This design was run with modified .lib files in place of the original ASAP7 PDK's. Gate delays, capacitances and power were changed (see the excerpt below), so these are not the results of the original ASAP7. The PDK's .lef, .gds and wire RC files are unchanged.

### config.mk
export PLATFORM = asap7
export DESIGN_NAME = charge_ctrl_flat
export DESIGN_NICKNAME = d
export VERILOG_FILES = /design/src/rtl/charge_if.sv /design/src/rtl/charge_ctrl.sv /design/src/flat_wrapper.sv
export SDC_FILE = /design/constraint.sdc
export NUM_CORES = 1
export LEC_CHECK = 0
export BC_NLDM_LIB_FILES = /design/modified/asap7sc7p5t_AO_RVT_FF_nldm_211120.lib /design/modified/asap7sc7p5t_INVBUF_RVT_FF_nldm_220122.lib /design/modified/asap7sc7p5t_OA_RVT_FF_nldm_211120.lib /design/modified/asap7sc7p5t_SIMPLE_RVT_FF_nldm_211120.lib /design/modified/asap7sc7p5t_SEQ_RVT_FF_nldm_220123.lib
export BUFFER_PORTS_ARGS = -buffer_cell BUFx2_ASAP7_75t_R
export CORE_MARGIN = 0.5
export CORE_UTILIZATION = 40
export CORNER = BC
export CTS_BUF_LIST = BUFx8_ASAP7_75t_R
export DETAILED_ROUTE_END_ITERATION = 6
export PLACE_DENSITY = 0.66
export SETUP_SLACK_MARGIN = 30.0
export SLEW_MARGIN = 30
export SYNTH_ARGS = -nofsm -noshare
export SYNTH_HDL_FRONTEND = slang
export SYNTH_SLANG_ARGS = --single-unit
### constraint.sdc
# times in ps, capacitances in fF
create_clock -name clk -period 160 [get_ports clk]
set_clock_uncertainty 10 [all_clocks]
set_input_delay 24 -clock clk [delete_from_list [all_inputs] [get_ports clk]]
set_output_delay 24 -clock clk [all_outputs]
set_load 0.5 [all_outputs]
### src/rtl/charge_if.sv
// Command, sample and charger-pin bundle between the charge sequencer and its host.
interface charge_if #(parameter int ADC_W = 10);
    logic             start;
    logic             stop;
    logic [3:0]       cap_sel;
    logic             adc_valid;
    logic [ADC_W-1:0] vbat_code;
    logic [ADC_W-1:0] temp_code;
    logic             en;
    logic [3:0]       sel;
    logic [2:0]       state;
    logic             done;
    logic [1:0]       fault_code;

    modport master (
        output start, stop, cap_sel, adc_valid, vbat_code, temp_code,
        input  en, sel, state, done, fault_code
    );

    modport slave (
        input  start, stop, cap_sel, adc_valid, vbat_code, temp_code,
        output en, sel, state, done, fault_code
    );
endinterface

### src/rtl/charge_ctrl.sv
// Trickle -> CC -> CV -> DONE charge sequencer driving the charger en/sel pins.
// Optional sample-count safety timer enabled by defining CHG_SAFETY_TIMER_EN.
module charge_ctrl #(
    parameter int ADC_W        = 10,
    parameter int VBAT_PRE     = 600,
    parameter int VBAT_CV      = 840,
    parameter int VBAT_RECHG   = 800,
    parameter int TEMP_MIN     = 100,
    parameter int TEMP_MAX     = 900,
    parameter int CV_SAMPLES   = 8,
    parameter int SAFE_SAMPLES = 1000
) (
    input  logic    clk,
    input  logic    rst_n,
    charge_if.slave bus
);
    typedef enum logic [2:0] {
        IDLE    = 3'd0,
        TRICKLE = 3'd1,
        CC      = 3'd2,
        CV      = 3'd3,
        DONE    = 3'd4,
        FAULT   = 3'd5
    } state_e;

    localparam int CVW = $clog2(CV_SAMPLES + 1);
    localparam logic [ADC_W-1:0] V_PRE   = ADC_W'(VBAT_PRE);
    localparam logic [ADC_W-1:0] V_CV    = ADC_W'(VBAT_CV);
    localparam logic [ADC_W-1:0] V_RECHG = ADC_W'(VBAT_RECHG);
    localparam logic [ADC_W-1:0] T_MIN   = ADC_W'(TEMP_MIN);
    localparam logic [ADC_W-1:0] T_MAX   = ADC_W'(TEMP_MAX);
    localparam logic [CVW-1:0]   CV_LIM  = CVW'(CV_SAMPLES);

    localparam logic [1:0] F_NONE = 2'b00;
    localparam logic [1:0] F_TEMP = 2'b01;
    localparam logic [1:0] F_SAFE = 2'b10;

    state_e     state_q, state_d;
    logic [1:0] fault_q, fault_d;
    logic [3:0] cap_q, cap_d;
    logic [1:0] tdb_q, tdb_d;
    logic [CVW-1:0] cv_q, cv_d;
    logic       en_q, done_q;
    logic [3:0] sel_q;

    logic legal, active, can_start, temp_oor, safe_hit;

    assign legal     = (state_q inside {IDLE, TRICKLE, CC, CV, DONE, FAULT});
    assign active    = (state_q inside {TRICKLE, CC, CV});
    assign can_start = (state_q inside {IDLE, DONE, FAULT});
    assign temp_oor  = (bus.temp_code < T_MIN) || (bus.temp_code > T_MAX);

`ifdef CHG_SAFETY_TIMER_EN
    logic [15:0] safe_q, safe_d, safe_nx;

    assign safe_nx  = safe_q + 16'd1;
    assign safe_hit = (safe_nx == 16'(SAFE_SAMPLES));

    always_comb begin
        safe_d = safe_q;
        if (bus.stop || !legal)
            safe_d = '0;
        else if (bus.start && can_start)
            safe_d = '0;
        else if (bus.adc_valid && active)
            safe_d = safe_nx;
    end

    always_ff @(posedge clk or negedge rst_n) begin
        if (!rst_n) safe_q <= '0;
        else        safe_q <= safe_d;
    end
`else
    // Parameter kept visible so both builds share one parameter list.
    assign safe_hit = 1'b0 & (SAFE_SAMPLES != 0);
`endif

    always_comb begin
        state_d = state_q;
        fault_d = fault_q;
        cap_d   = cap_q;
        tdb_d   = tdb_q;
        cv_d    = cv_q;
        if (bus.stop || !legal) begin
            state_d = IDLE;
            fault_d = F_NONE;
            tdb_d   = '0;
            cv_d    = '0;
        end else if (bus.start && can_start) begin
            // Any sample strobed alongside the start is dropped here.
            state_d = TRICKLE;
            fault_d = F_NONE;
            cap_d   = bus.cap_sel;
            tdb_d   = '0;
            cv_d    = '0;
        end else if (bus.adc_valid) begin
            if (active) begin
                tdb_d = temp_oor ? ((tdb_q == 2'd3) ? tdb_q : tdb_q + 2'd1) : 2'd0;
                if (temp_oor && tdb_q != 2'd0) begin
                    state_d = FAULT;
                    fault_d = F_TEMP;
                end else if (safe_hit) begin
                    state_d = FAULT;
                    fault_d = F_SAFE;
                end else begin
                    unique case (state_q)
                        TRICKLE: if (bus.vbat_code >= V_PRE) state_d = CC;
                        CC: if (bus.vbat_code >= V_CV) begin
                            state_d = CV;
                            cv_d    = '0;
                        end
                        default: begin
                            cv_d = cv_q + 1'b1;
                            if (cv_q + 1'b1 == CV_LIM) state_d = DONE;
                        end
                    endcase
                end
            end else if (state_q == DONE && bus.vbat_code < V_RECHG) begin
                state_d = CC;
            end
        end
    end

    always_ff @(posedge clk or negedge rst_n) begin
        if (!rst_n) begin
            state_q <= IDLE;
            fault_q <= F_NONE;
            cap_q   <= '0;
            tdb_q   <= '0;
            cv_q    <= '0;
            en_q    <= 1'b0;
            sel_q   <= '0;
            done_q  <= 1'b0;
        end else begin
            state_q <= state_d;
            fault_q <= fault_d;
            cap_q   <= cap_d;
            tdb_q   <= tdb_d;
            cv_q    <= cv_d;
            en_q    <= (state_d inside {TRICKLE, CC, CV});
            sel_q   <= (state_d inside {CC, CV}) ? cap_d : 4'b0000;
            done_q  <= (state_d == DONE);
        end
    end

    assign bus.en         = en_q;
    assign bus.sel        = sel_q;
    assign bus.state      = state_q;
    assign bus.done       = done_q;
    assign bus.fault_code = fault_q;
endmodule
### src/flat_wrapper.sv
// flat-port wrapper written by rule: the top's interface ports become plain ports
module charge_ctrl_flat 
#(
    parameter int ADC_W        = 10,
    parameter int VBAT_PRE     = 600,
    parameter int VBAT_CV      = 840,
    parameter int VBAT_RECHG   = 800,
    parameter int TEMP_MIN     = 100,
    parameter int TEMP_MAX     = 900,
    parameter int CV_SAMPLES   = 8,
    parameter int SAFE_SAMPLES = 1000
)
  (clk, rst_n, bus_start, bus_stop, bus_cap_sel, bus_adc_valid, bus_vbat_code, bus_temp_code, bus_en, bus_sel, bus_state, bus_done, bus_fault_code);
  charge_if #(.ADC_W(ADC_W)) bus_i ();
  input  logic clk;
  input  logic rst_n;
  input wire logic [$bits(bus_i.start)-1:0] bus_start;
  input wire logic [$bits(bus_i.stop)-1:0] bus_stop;
  input wire logic [$bits(bus_i.cap_sel)-1:0] bus_cap_sel;
  input wire logic [$bits(bus_i.adc_valid)-1:0] bus_adc_valid;
  input wire logic [$bits(bus_i.vbat_code)-1:0] bus_vbat_code;
  input wire logic [$bits(bus_i.temp_code)-1:0] bus_temp_code;
  output wire logic [$bits(bus_i.en)-1:0] bus_en;
  output wire logic [$bits(bus_i.sel)-1:0] bus_sel;
  output wire logic [$bits(bus_i.state)-1:0] bus_state;
  output wire logic [$bits(bus_i.done)-1:0] bus_done;
  output wire logic [$bits(bus_i.fault_code)-1:0] bus_fault_code;
  assign bus_i.start = bus_start;
  assign bus_i.stop = bus_stop;
  assign bus_i.cap_sel = bus_cap_sel;
  assign bus_i.adc_valid = bus_adc_valid;
  assign bus_i.vbat_code = bus_vbat_code;
  assign bus_i.temp_code = bus_temp_code;
  assign bus_en = bus_i.en;
  assign bus_sel = bus_i.sel;
  assign bus_state = bus_i.state;
  assign bus_done = bus_i.done;
  assign bus_fault_code = bus_i.fault_code;
  charge_ctrl #(.ADC_W(ADC_W), .VBAT_PRE(VBAT_PRE), .VBAT_CV(VBAT_CV), .VBAT_RECHG(VBAT_RECHG), .TEMP_MIN(TEMP_MIN), .TEMP_MAX(TEMP_MAX), .CV_SAMPLES(CV_SAMPLES), .SAFE_SAMPLES(SAFE_SAMPLES)) u_core (.clk(clk), .rst_n(rst_n), .bus(bus_i));
endmodule
### asap7_excerpts/config.mk
# From asap7/config.mk (excerpt)
# A value set with ?= is a default, which the design's own settings replace.
export DONT_USE_CELLS          = *x1p*_ASAP7* *xp*_ASAP7*
export DONT_USE_CELLS          += SDF* ICG*
export IO_PLACER_H             ?= M4
export IO_PLACER_V             ?= M5
export PLACE_DENSITY ?= 0.60
export MIN_ROUTING_LAYER       ?= M2
export MIN_CLK_ROUTING_LAYER   ?= M4
export MAX_ROUTING_LAYER       ?= M7
### asap7_excerpts/tech.lef
# From asap7/lef/asap7_tech_1x_201209.lef (excerpt)
LAYER M1
  TYPE ROUTING ;
  DIRECTION VERTICAL ;
  PITCH 0.036 ;
  WIDTH 0.018 ;
END M1
LAYER M2
  TYPE ROUTING ;
  DIRECTION HORIZONTAL ;
  WIDTH 0.018 ;
  PITCH 0.045 0.036 ;
END M2
LAYER M3
  TYPE ROUTING ;
  DIRECTION VERTICAL ;
  PITCH 0.036 ;
  WIDTH 0.018 ;
END M3
LAYER M4
  TYPE ROUTING ;
  DIRECTION HORIZONTAL ;
  PITCH 0.048 ;
  WIDTH 0.024 ;
END M4
LAYER M5
  TYPE ROUTING ;
  DIRECTION VERTICAL ;
  PITCH 0.048 ;
  WIDTH 0.024 ;
END M5
LAYER M6
  TYPE ROUTING ;
  DIRECTION HORIZONTAL ;
  PITCH 0.064 ;
  WIDTH 0.032 ;
END M6
LAYER M7
  TYPE ROUTING ;
  DIRECTION VERTICAL ;
  PITCH 0.064 ;
  WIDTH 0.032 ;
  TYPE ROUTING ;
  DIRECTION VERTICAL ;
END M7
# From asap7/lef/asap7sc7p5t_28_R_1x_220121a.lef (excerpt)
SITE asap7sc7p5t
  CLASS CORE ;
  SIZE 0.054 BY 0.270 ;
END asap7sc7p5t
### asap7_excerpts/setRC.tcl
# From asap7/setRC.tcl (excerpt)
# kohm/um and fF/um, for estimates until the routed wires are extracted.
set_layer_rc -layer M2 -resistance 4.62311E-02 -capacitance 1.84542E-01
set_layer_rc -layer M3 -resistance 3.63251E-02 -capacitance 1.53955E-01
set_layer_rc -layer M4 -resistance 2.03083E-02 -capacitance 1.89434E-01
set_layer_rc -layer M5 -resistance 1.93005E-02 -capacitance 1.71593E-01
set_layer_rc -layer M6 -resistance 1.18619E-02 -capacitance 1.76146E-01
set_layer_rc -layer M7 -resistance 1.25311E-02 -capacitance 1.47030E-01
set_wire_rc -signal -resistance 3.23151E-02 -capacitance 1.73323E-01
set_wire_rc -clock -resistance 5.13971E-02 -capacitance 1.44549E-01
### asap7_excerpts/modified/cells.lib
/* modified .lib: these are not the original PDK's values */
/* Excerpt of the modified library that the flow read. It holds, for a selection of cell families,
   the type with the most total area after synthesis of run 1. It also covers part of the worst
   setup path after layout of run 1. Some of that path's arcs have their delay table, with only the
   index points near the path's slews and loads. Where several tables fit an arc's edges, the
   slowest sets its delay; tables that set no delay on this path are left out. Further tables are
   examples, with their first few index points only. Units and nominal conditions, the same in each
   file, are given once. Other cells, attributes and tables are omitted. */
/* /design/modified/asap7sc7p5t_AO_RVT_FF_nldm_211120.lib (modified) */
library (asap7sc7p5t_AO_RVT_FF_nldm_211120) {
  delay_model : table_lookup;
  capacitive_load_unit (1,ff);
  leakage_power_unit : "1pW";
  time_unit : "1ps";
  voltage_unit : "1V";
  nom_voltage : 0.77;
  lu_table_template (delay_template_7x7_x1) {
    variable_1 : input_net_transition;
    variable_2 : total_output_net_capacitance;
  }
  cell (AO211x2_ASAP7_75t_R) {
    area : 0.23328;
    leakage_power () {
      value : 61.1206;
    }
    pin (Y) {
      direction : output;
      function : "(A1 * A2) + (B) + (C)";
      timing () {
        related_pin : "A1";
        timing_sense : positive_unate;
        timing_type : combinational;
        cell_rise (delay_template_7x7_x1) {
          index_1 ("5, 10");
          index_2 ("1.44, 2.88, 5.76");
          values ( \
            "15.9115, 17.9992, 21.5223", \
            "16.9048, 19.0028, 22.5229" \
          );
        }
      }
    }
    pin (A1) {
      direction : input;
      capacitance : 0.779251;
    }
    pin (A2) {
      direction : input;
      capacitance : 0.738414;
    }
    pin (B) {
      direction : input;
      capacitance : 0.704952;
    }
    pin (C) {
      direction : input;
      capacitance : 0.736371;
    }
  }
}
/* /design/modified/asap7sc7p5t_INVBUF_RVT_FF_nldm_220122.lib (modified) */
library (asap7sc7p5t_INVBUF_RVT_FF_nldm_211120) {
  lu_table_template (delay_template_7x7_x1) {
    variable_1 : input_net_transition;
    variable_2 : total_output_net_capacitance;
  }
  cell (BUFx2_ASAP7_75t_R) {
    area : 0.0729;
    leakage_power () {
      value : 63.4944;
    }
    pin (Y) {
      direction : output;
      function : "A";
      timing () {
        related_pin : "A";
        timing_sense : positive_unate;
        timing_type : combinational;
        cell_rise (delay_template_7x7_x1) {
          index_1 ("5, 10");
          index_2 ("1.44, 2.88, 5.76");
          values ( \
            "9.36809, 11.0564, 14.0502", \
            "10.4938, 12.1778, 15.1734" \
          );
        }
      }
    }
    pin (A) {
      direction : input;
      capacitance : 0.461634;
    }
  }
  cell (INVx1_ASAP7_75t_R) {
    area : 0.04374;
    leakage_power () {
      value : 16.6343;
    }
    pin (Y) {
      direction : output;
      function : "!A";
    }
    pin (A) {
      direction : input;
      capacitance : 0.546973;
    }
  }
  cell (INVx4_ASAP7_75t_R) {
    area : 0.08748;
    pin (Y) {
      direction : output;
      function : "!A";
      timing () {
        related_pin : "A";
        timing_sense : negative_unate;
        timing_type : combinational;
        cell_rise (delay_template_7x7_x1) {
          index_1 ("5, 10, 20");
          index_2 ("2.88, 5.76");
          values ( \
            "4.71879, 6.58333", \
            "6.05439, 8.22893", \
            "7.94879, 10.7912" \
          );
        }
      }
    }
    pin (A) {
      direction : input;
      capacitance : 2.07464;
    }
  }
}
/* /design/modified/asap7sc7p5t_OA_RVT_FF_nldm_211120.lib (modified) */
library (asap7sc7p5t_OA_RVT_FF_nldm_211120) {
  lu_table_template (delay_template_7x7_x1) {
    variable_1 : input_net_transition;
    variable_2 : total_output_net_capacitance;
  }
  power_lut_template (power_template_7x7_x1) {
    variable_1 : input_transition_time;
    variable_2 : total_output_net_capacitance;
  }
  cell (OA211x2_ASAP7_75t_R) {
    area : 0.11664;
    pin (Y) {
      direction : output;
      function : "(A1 * B * C) + (A2 * B * C)";
      timing () {
        related_pin : "B";
        timing_sense : positive_unate;
        timing_type : combinational;
        when : "(A1 * A2 * C)";
        cell_fall (delay_template_7x7_x1) {
          index_1 ("5, 10");
          index_2 ("1.44, 2.88");
          values ( \
            "24.2924, 27.0273", \
            "25.7968, 28.5286" \
          );
        }
      }
    }
    pin (A1) {
      direction : input;
      capacitance : 0.449168;
    }
    pin (A2) {
      direction : input;
      capacitance : 0.473448;
    }
    pin (B) {
      direction : input;
      capacitance : 0.362724;
    }
    pin (C) {
      direction : input;
      capacitance : 0.371227;
    }
  }
  cell (OA21x2_ASAP7_75t_R) {
    area : 0.10206;
    leakage_power () {
      value : 56.8286;
    }
    pin (Y) {
      direction : output;
      function : "(A1 * B) + (A2 * B)";
      internal_power () {
        related_pin : "B";
        when : "(!A1 * A2)";
        rise_power (power_template_7x7_x1) {
          index_1 ("5, 10, 20");
          index_2 ("1.44, 2.88, 5.76");
          values ( \
            "0.333861, 0.349311, 0.366528", \
            "0.324789, 0.339214, 0.357346", \
            "0.317476, 0.327798, 0.334157" \
          );
        }
      }
    }
    pin (A1) {
      direction : input;
      capacitance : 0.513236;
    }
    pin (A2) {
      direction : input;
      capacitance : 0.538247;
    }
    pin (B) {
      direction : input;
      capacitance : 0.528146;
    }
  }
  cell (OA22x2_ASAP7_75t_R) {
    area : 0.1458;
    pin (Y) {
      direction : output;
      function : "(A1 * B1) + (A1 * B2) + (A2 * B1) + (A2 * B2)";
      timing () {
        related_pin : "B2";
        timing_sense : positive_unate;
        timing_type : combinational;
        when : "(A1 * !A2 * !B1)";
        cell_rise (delay_template_7x7_x1) {
          index_1 ("10, 20, 40");
          index_2 ("1.44, 2.88");
          values ( \
            "16.4462, 18.8761", \
            "18.1982, 20.6205", \
            "20.8626, 23.345" \
          );
        }
      }
    }
    pin (A1) {
      direction : input;
      capacitance : 0.506976;
    }
    pin (A2) {
      direction : input;
      capacitance : 0.539161;
    }
    pin (B1) {
      direction : input;
      capacitance : 0.467458;
    }
    pin (B2) {
      direction : input;
      capacitance : 0.513111;
    }
  }
}
/* /design/modified/asap7sc7p5t_SIMPLE_RVT_FF_nldm_211120.lib (modified) */
library (asap7sc7p5t_SIMPLE_RVT_FF_nldm_250407) {
  lu_table_template (delay_template_7x7) {
    variable_1 : input_net_transition;
    variable_2 : total_output_net_capacitance;
  }
  power_lut_template (power_template_7x7) {
    variable_1 : input_transition_time;
    variable_2 : total_output_net_capacitance;
  }
  cell (AND2x2_ASAP7_75t_R) {
    area : 0.08748;
    cell_leakage_power : 63.9726;
    leakage_power () {
      value : 63.9726;
    }
    pin (Y) {
      direction : output;
      function : "(A * B)";
      timing () {
        related_pin : "A";
        timing_sense : positive_unate;
        timing_type : combinational;
        cell_rise (delay_template_7x7) {
          index_1 ("5, 10");
          index_2 ("1.44, 2.88, 5.76");
          values ( \
            "10.9948, 12.8775, 16.1251", \
            "11.7287, 13.6096, 16.8529" \
          );
        }
      }
    }
    pin (A) {
      direction : input;
      capacitance : 0.520285;
    }
    pin (B) {
      direction : input;
      capacitance : 0.53085;
    }
  }
  cell (NAND2x1_ASAP7_75t_R) {
    area : 0.08748;
    cell_leakage_power : 43.0835;
    leakage_power () {
      value : 43.0835;
    }
    pin (Y) {
      direction : output;
      function : "(!A) + (!B)";
      timing () {
        related_pin : "A";
        timing_sense : negative_unate;
        timing_type : combinational;
        cell_fall (delay_template_7x7) {
          index_1 ("5, 10, 20");
          index_2 ("1.44, 2.88, 5.76");
          values ( \
            "6.23722, 8.79039, 13.8439", \
            "7.12702, 9.71442, 14.7952", \
            "8.31045, 11.2637, 16.5417" \
          );
        }
      }
      internal_power () {
        related_pin : "B";
        rise_power (power_template_7x7) {
          index_1 ("5, 10");
          index_2 ("0.72, 1.44, 2.88");
          values ( \
            "0.448056, 0.48987, 0.528129", \
            "0.408654, 0.444932, 0.487128" \
          );
        }
      }
    }
    pin (A) {
      direction : input;
      capacitance : 0.960292;
    }
    pin (B) {
      direction : input;
      capacitance : 0.961689;
    }
  }
  cell (NOR2x1_ASAP7_75t_R) {
    area : 0.08748;
    cell_leakage_power : 17.8904;
    leakage_power () {
      value : 17.8904;
    }
    pin (Y) {
      direction : output;
      function : "(!A * !B)";
      timing () {
        related_pin : "A";
        timing_sense : negative_unate;
        timing_type : combinational;
        cell_rise (delay_template_7x7) {
          index_1 ("5, 10");
          index_2 ("0.72, 1.44");
          values ( \
            "7.48223, 9.5654", \
            "8.8262, 10.9759" \
          );
        }
      }
    }
    pin (A) {
      direction : input;
      capacitance : 0.860658;
    }
    pin (B) {
      direction : input;
      capacitance : 0.87231;
    }
  }
  cell (OR4x1_ASAP7_75t_R) {
    area : 0.10206;
    cell_leakage_power : 30.0476;
    leakage_power () {
      value : 30.0476;
    }
    pin (Y) {
      direction : output;
      function : "(A) + (B) + (C) + (D)";
      timing () {
        related_pin : "A";
        timing_sense : positive_unate;
        timing_type : combinational;
        cell_fall (delay_template_7x7) {
          index_1 ("5, 10, 20");
          index_2 ("0.72, 1.44");
          values ( \
            "23.2188, 26.2949", \
            "24.3415, 27.4219", \
            "27.2356, 30.3009" \
          );
        }
      }
    }
    pin (A) {
      direction : input;
      capacitance : 0.643791;
    }
    pin (B) {
      direction : input;
      capacitance : 0.601372;
    }
    pin (C) {
      direction : input;
      capacitance : 0.600087;
    }
    pin (D) {
      direction : input;
      capacitance : 0.617834;
    }
  }
  cell (TIEHIx1_ASAP7_75t_R) {
    area : 0.04374;
    cell_leakage_power : 0.371884;
    leakage_power () {
      value : 0.371884;
    }
    pin (H) {
      direction : output;
      function : "1";
    }
  }
}
/* /design/modified/asap7sc7p5t_SEQ_RVT_FF_nldm_220123.lib (modified) */
library (asap7sc7p5t_SEQ_RVT_FF_nldm_220123) {
  lu_table_template (delay_template_7x7) {
    variable_1 : input_net_transition;
    variable_2 : total_output_net_capacitance;
  }
  power_lut_template (passive_power_template_7x1) {
    variable_1 : input_transition_time;
  }
  cell (DFFASRHQNx1_ASAP7_75t_R) {
    area : 0.37908;
    leakage_power () {
      value : 70.5483;
    }
    pin (QN) {
      direction : output;
      function : "IQN";
      timing () {
        related_pin : "CLK";
        timing_sense : non_unate;
        timing_type : rising_edge;
        cell_rise (delay_template_7x7) {
          index_1 ("5, 10");
          index_2 ("0.72, 1.44, 2.88");
          values ( \
            "24.0135, 26.3093, 30.0985", \
            "24.9984, 27.3007, 31.0917" \
          );
        }
      }
    }
    pin (CLK) {
      direction : input;
      capacitance : 0.392459;
      internal_power () {
        when : "(!D * !RESETN * !SETN * !QN)";
        rise_power (passive_power_template_7x1) {
          index_1 ("5, 10");
          values ( \
            "0.377985, 0.372516" \
          );
        }
      }
    }
    pin (D) {
      direction : input;
      capacitance : 0.486275;
    }
    pin (RESETN) {
      direction : input;
      capacitance : 0.626269;
    }
    pin (SETN) {
      direction : input;
      capacitance : 0.908279;
    }
    ff (IQN,IQNN) {
      clear : "!SETN";
      clocked_on : "CLK";
      next_state : "!D";
      preset : "!RESETN";
    }
  }
}
Results with the modified .lib:
# ---- After elaboration in Yosys (flattened, before gate mapping)
# Cells that the tools add are included.
# W data, S select, Z words.
dict set report op_classes {
  add_sub_neg 2
  magnitude_cmp 5
  eq_ne 15
  muxes 31
  reduce_logical 19
}
# operator count
set ops {}
lappend ops {{$mux W4} 9}
lappend ops {{$mux W3} 9}
lappend ops {{$mux W2} 11}
lappend ops {{$ge A10 B10 Y1 const B} 2}
lappend ops {{$reduce_bool A3 Y1} 6}
lappend ops {{$eq A3 B2 Y1 const B} 4}
lappend ops {{$gt A10 B10 Y1 const B} 1}
lappend ops {{$lt A10 B10 Y1 const B} 1}
lappend ops {{$lt A10 B7 Y1 const B} 1}
lappend ops {{$eq A3 B3 Y1 const B} 3}
lappend ops {{$ne A4 B4 Y1 const B} 2}
lappend ops {{$pmux W4 S2} 1}
lappend ops {{$eq A3 B1 Y1 const B} 2}
lappend ops {{$pmux W3 S2} 1}
lappend ops {{$reduce_and A3 Y1} 2}
lappend ops {{$reduce_bool A6 Y1} 1}
lappend ops {{$reduce_and A5 Y1} 1}
lappend ops {{$add A4 B1 Y4 const B} 1}
lappend ops {{$eq A4 B4 Y1 const B} 1}
lappend ops {{$reduce_bool A2 Y1} 2}
lappend ops {{$logic_and A1 B1 Y1} 3}
lappend ops {{$logic_not A3 Y1} 1}
lappend ops {{$ne A3 B1 Y1 const B} 1}
lappend ops {{$ne A3 B3 Y1 const B} 1}
lappend ops {{4 further kinds} 5}
dict set report word_totals {
  register_bits 21
  in_bits 29
  out_inout_bits 11
  elab_cells 80
}

# ---- Longest topological paths before layout
# Gate-level depths: netlist of run 1.
dict set report logic_depth {
  word_depth 12
  mapped_depth 7
  depth_no_buf 6
}

# ---- Least setup slack after synthesis of run 1
# Ideal clock, no wire load.
dict set report synth_path {
  kind {input port to flip-flop}
  startpoint {in bus_vbat_code[8]}
  endpoint {reg u_core.en_q, in the netlist u_core.bus.en}
  setup_ps 9.5
  arrival_ps 151.6
  t_required_ps 140.5
  setup_slack_ps -11.1
  path_stages 6
  n_path_buf 0
  path_cell_list {OA211x2 > OR4x1 > OA211x2 > OA33x2 > INVx4 > OA22x2}
}
dict set report synth_via {
  elab_chain_len 10
  word_cells_on_any_way 17
  cone_classes {order compare: 3; eq/ne: 3; mux: 9; reduce/logical: 2}
}
# item line_no
set synth_rtl {}
lappend synth_rtl {{start, declared} flat_wrapper.sv:21} ;# input wire logic [$bits(bus_i.vbat_code)-1:0] bus_vbat_code;
lappend synth_rtl {{$ge A10 B10 Y1, on equally long branches} {charge_ctrl.sv:108, charge_ctrl.sv:107}}
lappend synth_rtl {{$mux W3, on equally long branches} {charge_ctrl.sv:108, charge_ctrl.sv:107}}
lappend synth_rtl {{$pmux W3 S2} charge_ctrl.sv:106} ;# unique case (state_q)
lappend synth_rtl {{$mux W3} charge_ctrl.sv:99} ;# if (temp_oor && tdb_q != 2'd0) begin
lappend synth_rtl {{$mux W3 *} charge_ctrl.sv:97} ;# if (active) begin
lappend synth_rtl {{$mux W3 *} charge_ctrl.sv:96} ;# end else if (bus.adc_valid) begin
lappend synth_rtl {{$mux W3 *} charge_ctrl.sv:89} ;# end else if (bus.start && can_start) begin
lappend synth_rtl {{$mux W3 *} charge_ctrl.sv:84} ;# if (bus.stop || !legal) begin
lappend synth_rtl {{via u_core.state_d[1]} charge_ctrl.sv:38} ;# state_e state_q, state_d;
lappend synth_rtl {{$eq A3 B1 Y1 / $eq A3 B2 Y1 (equally long branches)} charge_ctrl.sv:140} ;# en_q <= (state_d inside {TRICKLE, CC, CV});
lappend synth_rtl {{$reduce_bool A3 Y1 *} charge_ctrl.sv:140}
lappend synth_rtl {{end signal, assigned} charge_ctrl.sv:140}
lappend synth_rtl {{end, declared} charge_ctrl.sv:43} ;# logic en_q, done_q;
# The timed path passes the listed nets; every way through them passes the cells marked *.
# A chain may end at the register's enable or synchronous reset.

# ---- Worst setup path after layout of run 1
dict set report layout_path {
  startpoint {reg u_core.state_q[0], in the netlist u_core.bus.state[0]}
  endpoint {reg u_core.en_q, in the netlist u_core.bus.en}
}
dict set report layout_via {
  elab_chain_len 9
  word_cells_on_any_way 27
  cone_classes {eq/ne: 8; mux: 10; reduce/logical: 9}
}
# item line_no
set layout_rtl {}
lappend layout_rtl {{start, declared} charge_ctrl.sv:38}
lappend layout_rtl {{start signal, assigned} charge_ctrl.sv:135} ;# state_q <= state_d;
lappend layout_rtl {{$eq A3 B2 Y1 (tied with other cells)} {charge_ctrl.sv:48, charge_ctrl.sv:49, charge_ctrl.sv:106}}
lappend layout_rtl {{$pmux W3 S2 / $logic_and A1 B1 Y1 (equally long branches)} {charge_ctrl.sv:106, charge_ctrl.sv:118}}
lappend layout_rtl {{$mux W3, on equally long branches} {charge_ctrl.sv:99, charge_ctrl.sv:118}}
lappend layout_rtl {{$mux W3} charge_ctrl.sv:97}
lappend layout_rtl {{$mux W3} charge_ctrl.sv:96}
lappend layout_rtl {{$mux W3} charge_ctrl.sv:89}
lappend layout_rtl {{$mux W3 *} charge_ctrl.sv:84}
lappend layout_rtl {{via u_core.state_d[1]} charge_ctrl.sv:38}
lappend layout_rtl {{$eq A3 B1 Y1 / $eq A3 B2 Y1 (equally long branches)} charge_ctrl.sv:140}
lappend layout_rtl {{$reduce_bool A3 Y1 *} charge_ctrl.sv:140}
# Marked as above.

# ---- Cells and area after synthesis of run 1, for the excerpt's cell types
# cell_type count total_area_um2
set synth_cell_usage {}
lappend synth_cell_usage {DFFASRHQNx1 20 7.582}
lappend synth_cell_usage {OA21x2 13 1.327}
lappend synth_cell_usage {NAND2x1 13 1.137}
lappend synth_cell_usage {AND2x2 8 0.700}
lappend synth_cell_usage {AO211x2 3 0.700}
lappend synth_cell_usage {INVx1 16 0.700}
lappend synth_cell_usage {OA211x2 5 0.583}
lappend synth_cell_usage {NOR2x1 6 0.525}
lappend synth_cell_usage {OR4x1 5 0.510}
lappend synth_cell_usage {BUFx2 6 0.437}
lappend synth_cell_usage {OA22x2 1 0.146}
lappend synth_cell_usage {INVx4 1 0.087}
lappend synth_cell_usage {TIEHIx1 1 0.044}
lappend synth_cell_usage {{other types (20)} 52 6.138}
lappend synth_cell_usage {total 150 20.616}

# ---- Slew, load and delay along the final worst setup path of run 1
# With extracted wires. A load is pins plus wire; the timer also models wire resistance, so a delay can differ from the table's value at that load.
dict set report layout_path_start {
  kind {flip-flop to flip-flop}
  launch_clk_at_ps 23.9
}
# cell_type pins edges wire_delay_in_ps in_slew_ps output_load_fF arc_delay_ps t_out_ps
set layout_arcs {}
lappend layout_arcs {DFFASRHQNx1 {CLK -> QN} {rise -> rise} 0.0 8.2 2.17 28.8 52.6}
lappend layout_arcs {NAND2x1 {A -> Y} {rise -> fall} 0.2 15.2 1.70 8.2 61.1}
lappend layout_arcs {OR4x1 {A -> Y} {fall -> fall} 0.2 10.9 0.46 23.5 84.8}
lappend layout_arcs {OA211x2 {B -> Y} {fall -> fall} 0.0 9.0 0.60 23.9 108.7}
lappend layout_arcs {OA33x2 {B2 -> Y} {fall -> fall} 0.1 8.6 2.85 28.1 136.8}
lappend layout_arcs {INVx4 {A -> Y} {fall -> rise} 0.2 15.1 4.32 8.0 145.0}
lappend layout_arcs {OA22x2 {B2 -> Y} {rise -> rise} 0.4 10.8 0.57 15.1 160.5}
dict set report layout_path_end {
  arrival_ps 160.5
  t_required_ps 165.5
  setup_slack_ps 4.9
}

Results with the modified .lib:
==> results of run 1 <==
## layer usage
layer | vias up | GRT usage
M1 | 677 | -
M2 | 887 | 0.178
M3 | 70 | 0.182
M4 | 9 | 0.00746
M5 | 0 | 0.0254
M6 | 0 | 0
M7 | - | 0
## per-stage QoR
stage | instances | TNS [ps] | hold slack (ps)
6_report | 284 | 0 | 2.96
5_1_grt | 284 | 0 | 4.36
4_1_cts | 282 | 0 | 4.58
3_5_place_dp | 269 | -80.1 | 22.1
3_3_place_gp | 269 | -78.8 | 21.9
2_1_floorplan | 169 | -34.9 | 3.01
## cells in the final DEF, fill, tap and decap left out, types with 2 or more instances in the layout
cell type / netlist / layout
OA31x2: 3 / 3
OA211x2: 5 / 5
NAND2x1: 13 / 12
BUFx6f: 2 / 2
OAI21x1: 2 / 2
DFFASRHQNx1: 20 / 20
AO21x2: 0 / 2
AOI221x1: 2 / 2
AO21x1: 7 / 5
BUFx8: 0 / 3
TIEHIx1: 1 / 20
BUFx2: 6 / 35
AO211x2: 3 / 3
OR2x2: 4 / 4
INVx1: 16 / 15
AND3x1: 5 / 5
OR3x1: 4 / 4
NOR3x1: 2 / 2
BUFx4f: 0 / 2
INVx3: 0 / 2
AND5x1: 3 / 3
AND4x1: 5 / 5
OR4x1: 5 / 5
AND2x2: 8 / 7
AOI21x1: 5 / 5
NOR2x1: 6 / 6
OA21x2: 13 / 13
BUFx3: 0 / 28
## cells by family (layout without fill, tap and decap cells)
group                  after synthesis  after routing  synth area share
flip-flops                          20             20             0.368
AND/OR/NAND/NOR                     56             56             0.257
AO/OA/AOI/OAI                       46             46             0.294
buffers and inverters               26             89            0.0764
other                                2             21           0.00424
## power by group through the flow
| stage | logic [mW] | clock network (mW) | registers, mW |
|---|---|---|---|
| after detailed placement | 0.239 | 0 | 0.200 |
| final | 0.254 | 0.197 | 0.198 |
| after global placement | 0.237 | 0 | 0.200 |
| after CTS | 0.250 | 0.199 | 0.198 |
| after floorplan | 0.160 | 0 | 0.201 |
| after global routing | 0.264 | 0.204 | 0.199 |
## flip-flops by register name, indices dropped and copies added, names as in the netlist
| register | cells |
|---|---|
| u_core.bus.sel | 4 |
| u_core.cap_q | 4 |
| u_core.cv_q | 4 |
| u_core.bus.state | 3 |
| u_core.tdb_q | 2 |
| u_core.bus.done | 1 |
| u_core.bus.en | 1 |
| u_core.bus.fault_code | 1 |
## what timing repair did
item | CTS | global route
resized for setup | 8 | 2
endpoints found under the setup margin | 15 | 19
hold endpoints to repair | 20 | 0
pin swaps | 12 | 5
hold buffers | 1 | 0
setup buffers | 8 | 2
## how the worst min path moves through the flow
stage,from,to,slack (ps),depth (start not counted)
after floorplan,rst_n,u_core.bus.done$_DFF_PN0_,3,0
after global placement,rst_n,u_core.bus.done$_DFF_PN0_,22,1
after detailed placement,rst_n,u_core.bus.en$_DFF_PN0_,22,1
after CTS,rst_n,u_core.bus.en$_DFF_PN0_,5,2
after global routing,rst_n,u_core.bus.state[0]$_DFF_PN0_,4,2
final,rst_n,u_core.bus.state[2]$_DFF_PN0_,3,2
## layout make-up
| class | instances | area [sq um] |
|---|---|---|
| tie | 21 | 0.919 |
| clock buffer | 3 | 0.525 |
| timing repair buffer | 67 | 5.53 |
| multi-input combinational | 102 | 11.5 |
| tap | 52 | 1.52 |
| clock inverter | 1 | 0.0729 |
| sequential | 20 | 7.58 |
| fill | 271 | 21.5 |
| inverter | 18 | 0.875 |
==> out/qor.yml, run 1 <==
power_and_ir_drop:
  p_leak_nw: 9.36
  internal_power_mw: 0.496
  finalPower_mw: 0.649
  power_frac_seq: 0.305
  clkPwrFrac: 0.303
  swShare: 0.236
  powerDensity_nw_per_um2: 22800
  switching_power_mw: 0.153
  combPwrFrac: 0.392
  ir_drop_mv: 5.96
place:
  gp_congestion: 0.511
  place_area_sq_um: 26.7
  dp_worst_setup_slack_ps: -18.6
  io_buffers: 35
  dp_hpwl_um: 337
clock_network:
  path_clk_slew_ps: 8
  cts-htree-levels: 1
  clock_path_buffers: 2
  clk_latency_ps: 24
  clock_sinks: 20
  cts-root-buf: "BUFx8"
  cts_tree: "done"
  cts-buffers-inserted: 3
grt:
  grt_max_degree: 21
  grt_usage: 0.0817
  grt_pass1_wl_um: 709
  grt_pass1_vias: 1687
  gr-total-overflow: 0
die:
  die_area_sq_um: 66.9
  core_area_sq_um: 50.0
  die-width_um: 8.18
  start_util: 0.412
  rows: 26
  dieHeight_um: 8.18
  ios: 40
outcome:
  status: "complete, no violations"
worst_setup_path:
  critical_path_class: "reg2reg"
  slowest_stage: "DFFASRHQNx1"
  path_max_fanout: 6
  endpoint: "u_core.bus.en$_DFF_PN0_"
  r2r_setup_slack_ps: 5
  r2r_start: "u_core.bus.state[0]$_DFF_PN0_"
  crit_chain: "NAND2x1 > OR4x1 > OA211x2 > OA33x2 > INVx4 > OA22x2"
  crit_buf_inv: 1
  crit_start: "u_core.bus.state[0]$_DFF_PN0_"
  cp_data_required_time_ps: 165
  r2r_cells: 6
  end_kind: "flip-flop"
  critPathMaxStageDelay_ps: 29
  cp_top_family: "compound AO/OA/AOI/OAI gates"
  critPathLaunchType: "flip-flop"
  timing.rr.end: "u_core.bus.en$_DFF_PN0_"
  arrival_ps: 161
  cp_num_cells: 6
logic_synthesis:
  synth_most_common_cell: "DFFASRHQNx1"
  yosysTopAreaCell: "DFFASRHQNx1"
  synth.area.top_cells: "DFFASRHQNx1, OA21x2, NAND2x1, AND2x2, AO211x2"
  synth_flop_cell: "DFFASRHQNx1"
  synthDistinctLibCells: 33
  synth-seq-cells: 20
  syn_inst: 150
  async_flop_share: 1.00
  ys_seq_area_frac: 0.368
  syn_area_sq_um: 20.6
  avgSynthCellArea_sq_um: 0.137
  synth_top_area_frac: 0.368
  synth_warnings: 1
  synth_common_cells: "DFFASRHQNx1, INVx1, NAND2x1, OA21x2, AND2x2"
sta:
  rsz0062_at_grt: "true"
  drv_slew: 0
  relSlewSlack: 0.878
  period_share: 0.969
  worst_pin_slew_ps: 39.1
  max_freq_ghz: 6.45
  worst_slack_ps: 4.94
  hold_viol: 0
  setup_violations: 0
  fin_crit_ps: 155
finish:
  nets: 262
  areaGrowthSynthToFinish_pct: 38.4
  finalInstanceArea_sq_um: 28.5
  final_core_util: 0.570
  drive_gt1_frac: 0.504
  antenna_cells: 0
drt:
  drtPass1Iterations: 4
  wl_per_cell_um: 1.42
  wl_m4_um: 22
  drtAntennaViolNets: 0
  vias_per_cell: 5.79
  wirelength_m2_um: 158
  top_layer: "M5"
  m3_length_um: 213
  vias: 1643
  drc_errors: 0
  drt_first_iter_violations: 16
  drt_wl_total_um: 402
flow_run:
  maxCapViolCount: 0
worst_hold_path:
  hp-class: "in2async"
(Power assumes the default switching activity.)
==> inputs of run 2 (changes only) <==
CORE_UTILIZATION = 50   (was 40)
PLACE_DENSITY = 0.79   (was 0.66)
Results with the modified .lib:
==> run 2 against run 1 <==
  * Critical path depth grew 1
  * Largest power group unchanged
  * Global-route usage increased by 2.5 points
  * Final cell count is 4.9% higher
  * Utilization increased by 22 points
  * Critical path type unchanged
  * Via count is 16% higher
  * Sequential share of layout area down 2.2 points
==> out/qor.yml, run 2 (synthesis results as in run 1) <==
drt:
  drc_errors: 0
  wl_m4_um: 58
  wirelength_m2_um: 165
  drt_first_iter_violations: 13
  drtPass1Iterations: 4
  wl_per_cell_um: 1.76
  m3_length_um: 282
  vias: 1903
  drt_wl_total_um: 523
  drtAntennaViolNets: 0
  top_layer: "M5"
  vias_per_cell: 6.39
place:
  dp_hpwl_um: 332
  dp_worst_setup_slack_ps: -19.1
  gp_congestion: 0.536
  io_buffers: 35
finish:
  antenna_cells: 0
  nets: 283
  areaGrowthSynthToFinish_pct: 51.1
  final_common_cell: "BUFx3"
  drive_gt1_frac: 0.567
  final_cell_mix: "BUFx3, BUFx2, DFFASRHQNx1, TIEHIx1"
grt:
  grt_usage: 0.107
  grt_pass1_vias: 1808
  grt_pass1_wl_um: 773
  grt_max_degree: 21
  gr-total-overflow: 0
sta:
  fin_crit_ps: 157
  worst_pin_slew_ps: 40.0
  drv_slew: 0
  setup_violations: 0
  relSlewSlack: 0.875
  worst_slack_ps: 2.56
  setup_tns_ps: 0
  max_freq_ghz: 6.35
  rsz0062_at_grt: "true"
  period_share: 0.984
  hold_viol: 0
  holdWs_ps: 3.37
clock_network:
  path_clk_slew_ps: 8
  cts-buffers-inserted: 3
  clock_path_buffers: 2
  clock_sinks: 20
  cts-htree-levels: 1
  clk_latency_ps: 24
  cts_tree: "done"
  cts-root-buf: "BUFx8"
flow_run:
  maxCapViolCount: 0
power_and_ir_drop:
  p_leak_nw: 11.4
  ir_drop_mv: 9.01
  powerDensity_nw_per_um2: 23500
die:
  die_area_sq_um: 55.1
  ios: 40
  start_util: 0.521
  die-width_um: 7.42
  core_area_sq_um: 39.6
  dieHeight_um: 7.42
  rows: 23
worst_setup_path:
  path_max_fanout: 6
  cp_data_required_time_ps: 165
  critical_path_class: "reg2reg"
  end_kind: "flip-flop"
  critPathLaunchType: "flip-flop"
  arrival_ps: 162
worst_hold_path:
  hp-class: "in2async"
outcome:
  status: "complete, no violations"
run 2: cell count changes in the layout (fill, tap and decap cells not counted), sizes merged:
cell  delta
BUF     +21
INV      -1
run 2: worst paths after layout:
kind / start / to / slack [ps] / depth (start not counted)
worst max-delay path: u_core.bus.state[0]$_DFF_PN0_ / u_core.bus.en$_DFF_PN0_ / 3 / 7
worst min-delay path: rst_n / u_core.bus.done$_DFF_PN0_ / 3 / 2
worst max register to register: u_core.bus.state[0]$_DFF_PN0_ / u_core.bus.en$_DFF_PN0_ / 3 / 7
worst min register to register: u_core.cap_q[2]$_DFF_PN0_ / u_core.cap_q[2]$_DFF_PN0_ / 23 / 2
max in group asynchronous: rst_n / u_core.bus.fault_code[0]$_DFFE_PN0P_ / 126 / 2
min in group clk: bus_cap_sel[0] / u_core.cap_q[0]$_DFF_PN0_ / 6 / 2
run 2: layout make-up:
| type | count | area, sq um |
|---|---|---|
| tie cells | 21 | 0.919 |
| clock buffers | 3 | 0.525 |
| fillers | 176 | 8.43 |
| inverters | 18 | 0.962 |
| repair buffers | 88 | 7.77 |
| flip-flops and latches | 20 | 7.58 |
| multi-input cells | 102 | 12.0 |
| well taps | 46 | 1.34 |
run 2: what timing repair did:
item	in CTS	in global routing
hold endpoints to repair	20	0
cloned	1	1
hold buffers	1	0
resized for setup	17	11
setup endpoints to repair	14	16
setup buffers	16	9
pin swaps	17	16
run 2: report_power, final:
group	total, mW	switching, mW	leakage [nW]	internal, mW
clock	0.188	0.0475	0.333	0.141
combinational	0.346	0.110	10.2	0.236
sequential	0.198	0.0106	0.791	0.187
total	0.732	0.168	11.4	0.564
run 2: metrics by stage:
step	std cells	instance area, sq um	power [mW]	util
after floorplan	169	21.6	0.361	-
after global placement	267	26.9	0.441	0.679
after detailed placement	267	26.9	0.445	0.679
after CTS	288	29.6	0.682	0.747
after global routing	298	31.1	0.746	0.787
final	298	31.1	0.732	0.787
run 2: worst max-delay path: stages, from the launching register on:
cell and delay (ps):
DFFASRHQNx1 28, BUFx3 11, BUFx6f 9, OA21x2 15, OR3x1 19, OA33x2 31, INVx4 8, OA22x2 15
run 2: layer usage:
metal / vias up / GRT usage
M7: - / 0
M6: 0 / 0
M5: 0 / 0.0373
M4: 17 / 0.0199
M3: 152 / 0.244
M2: 1016 / 0.216
M1: 718 / -
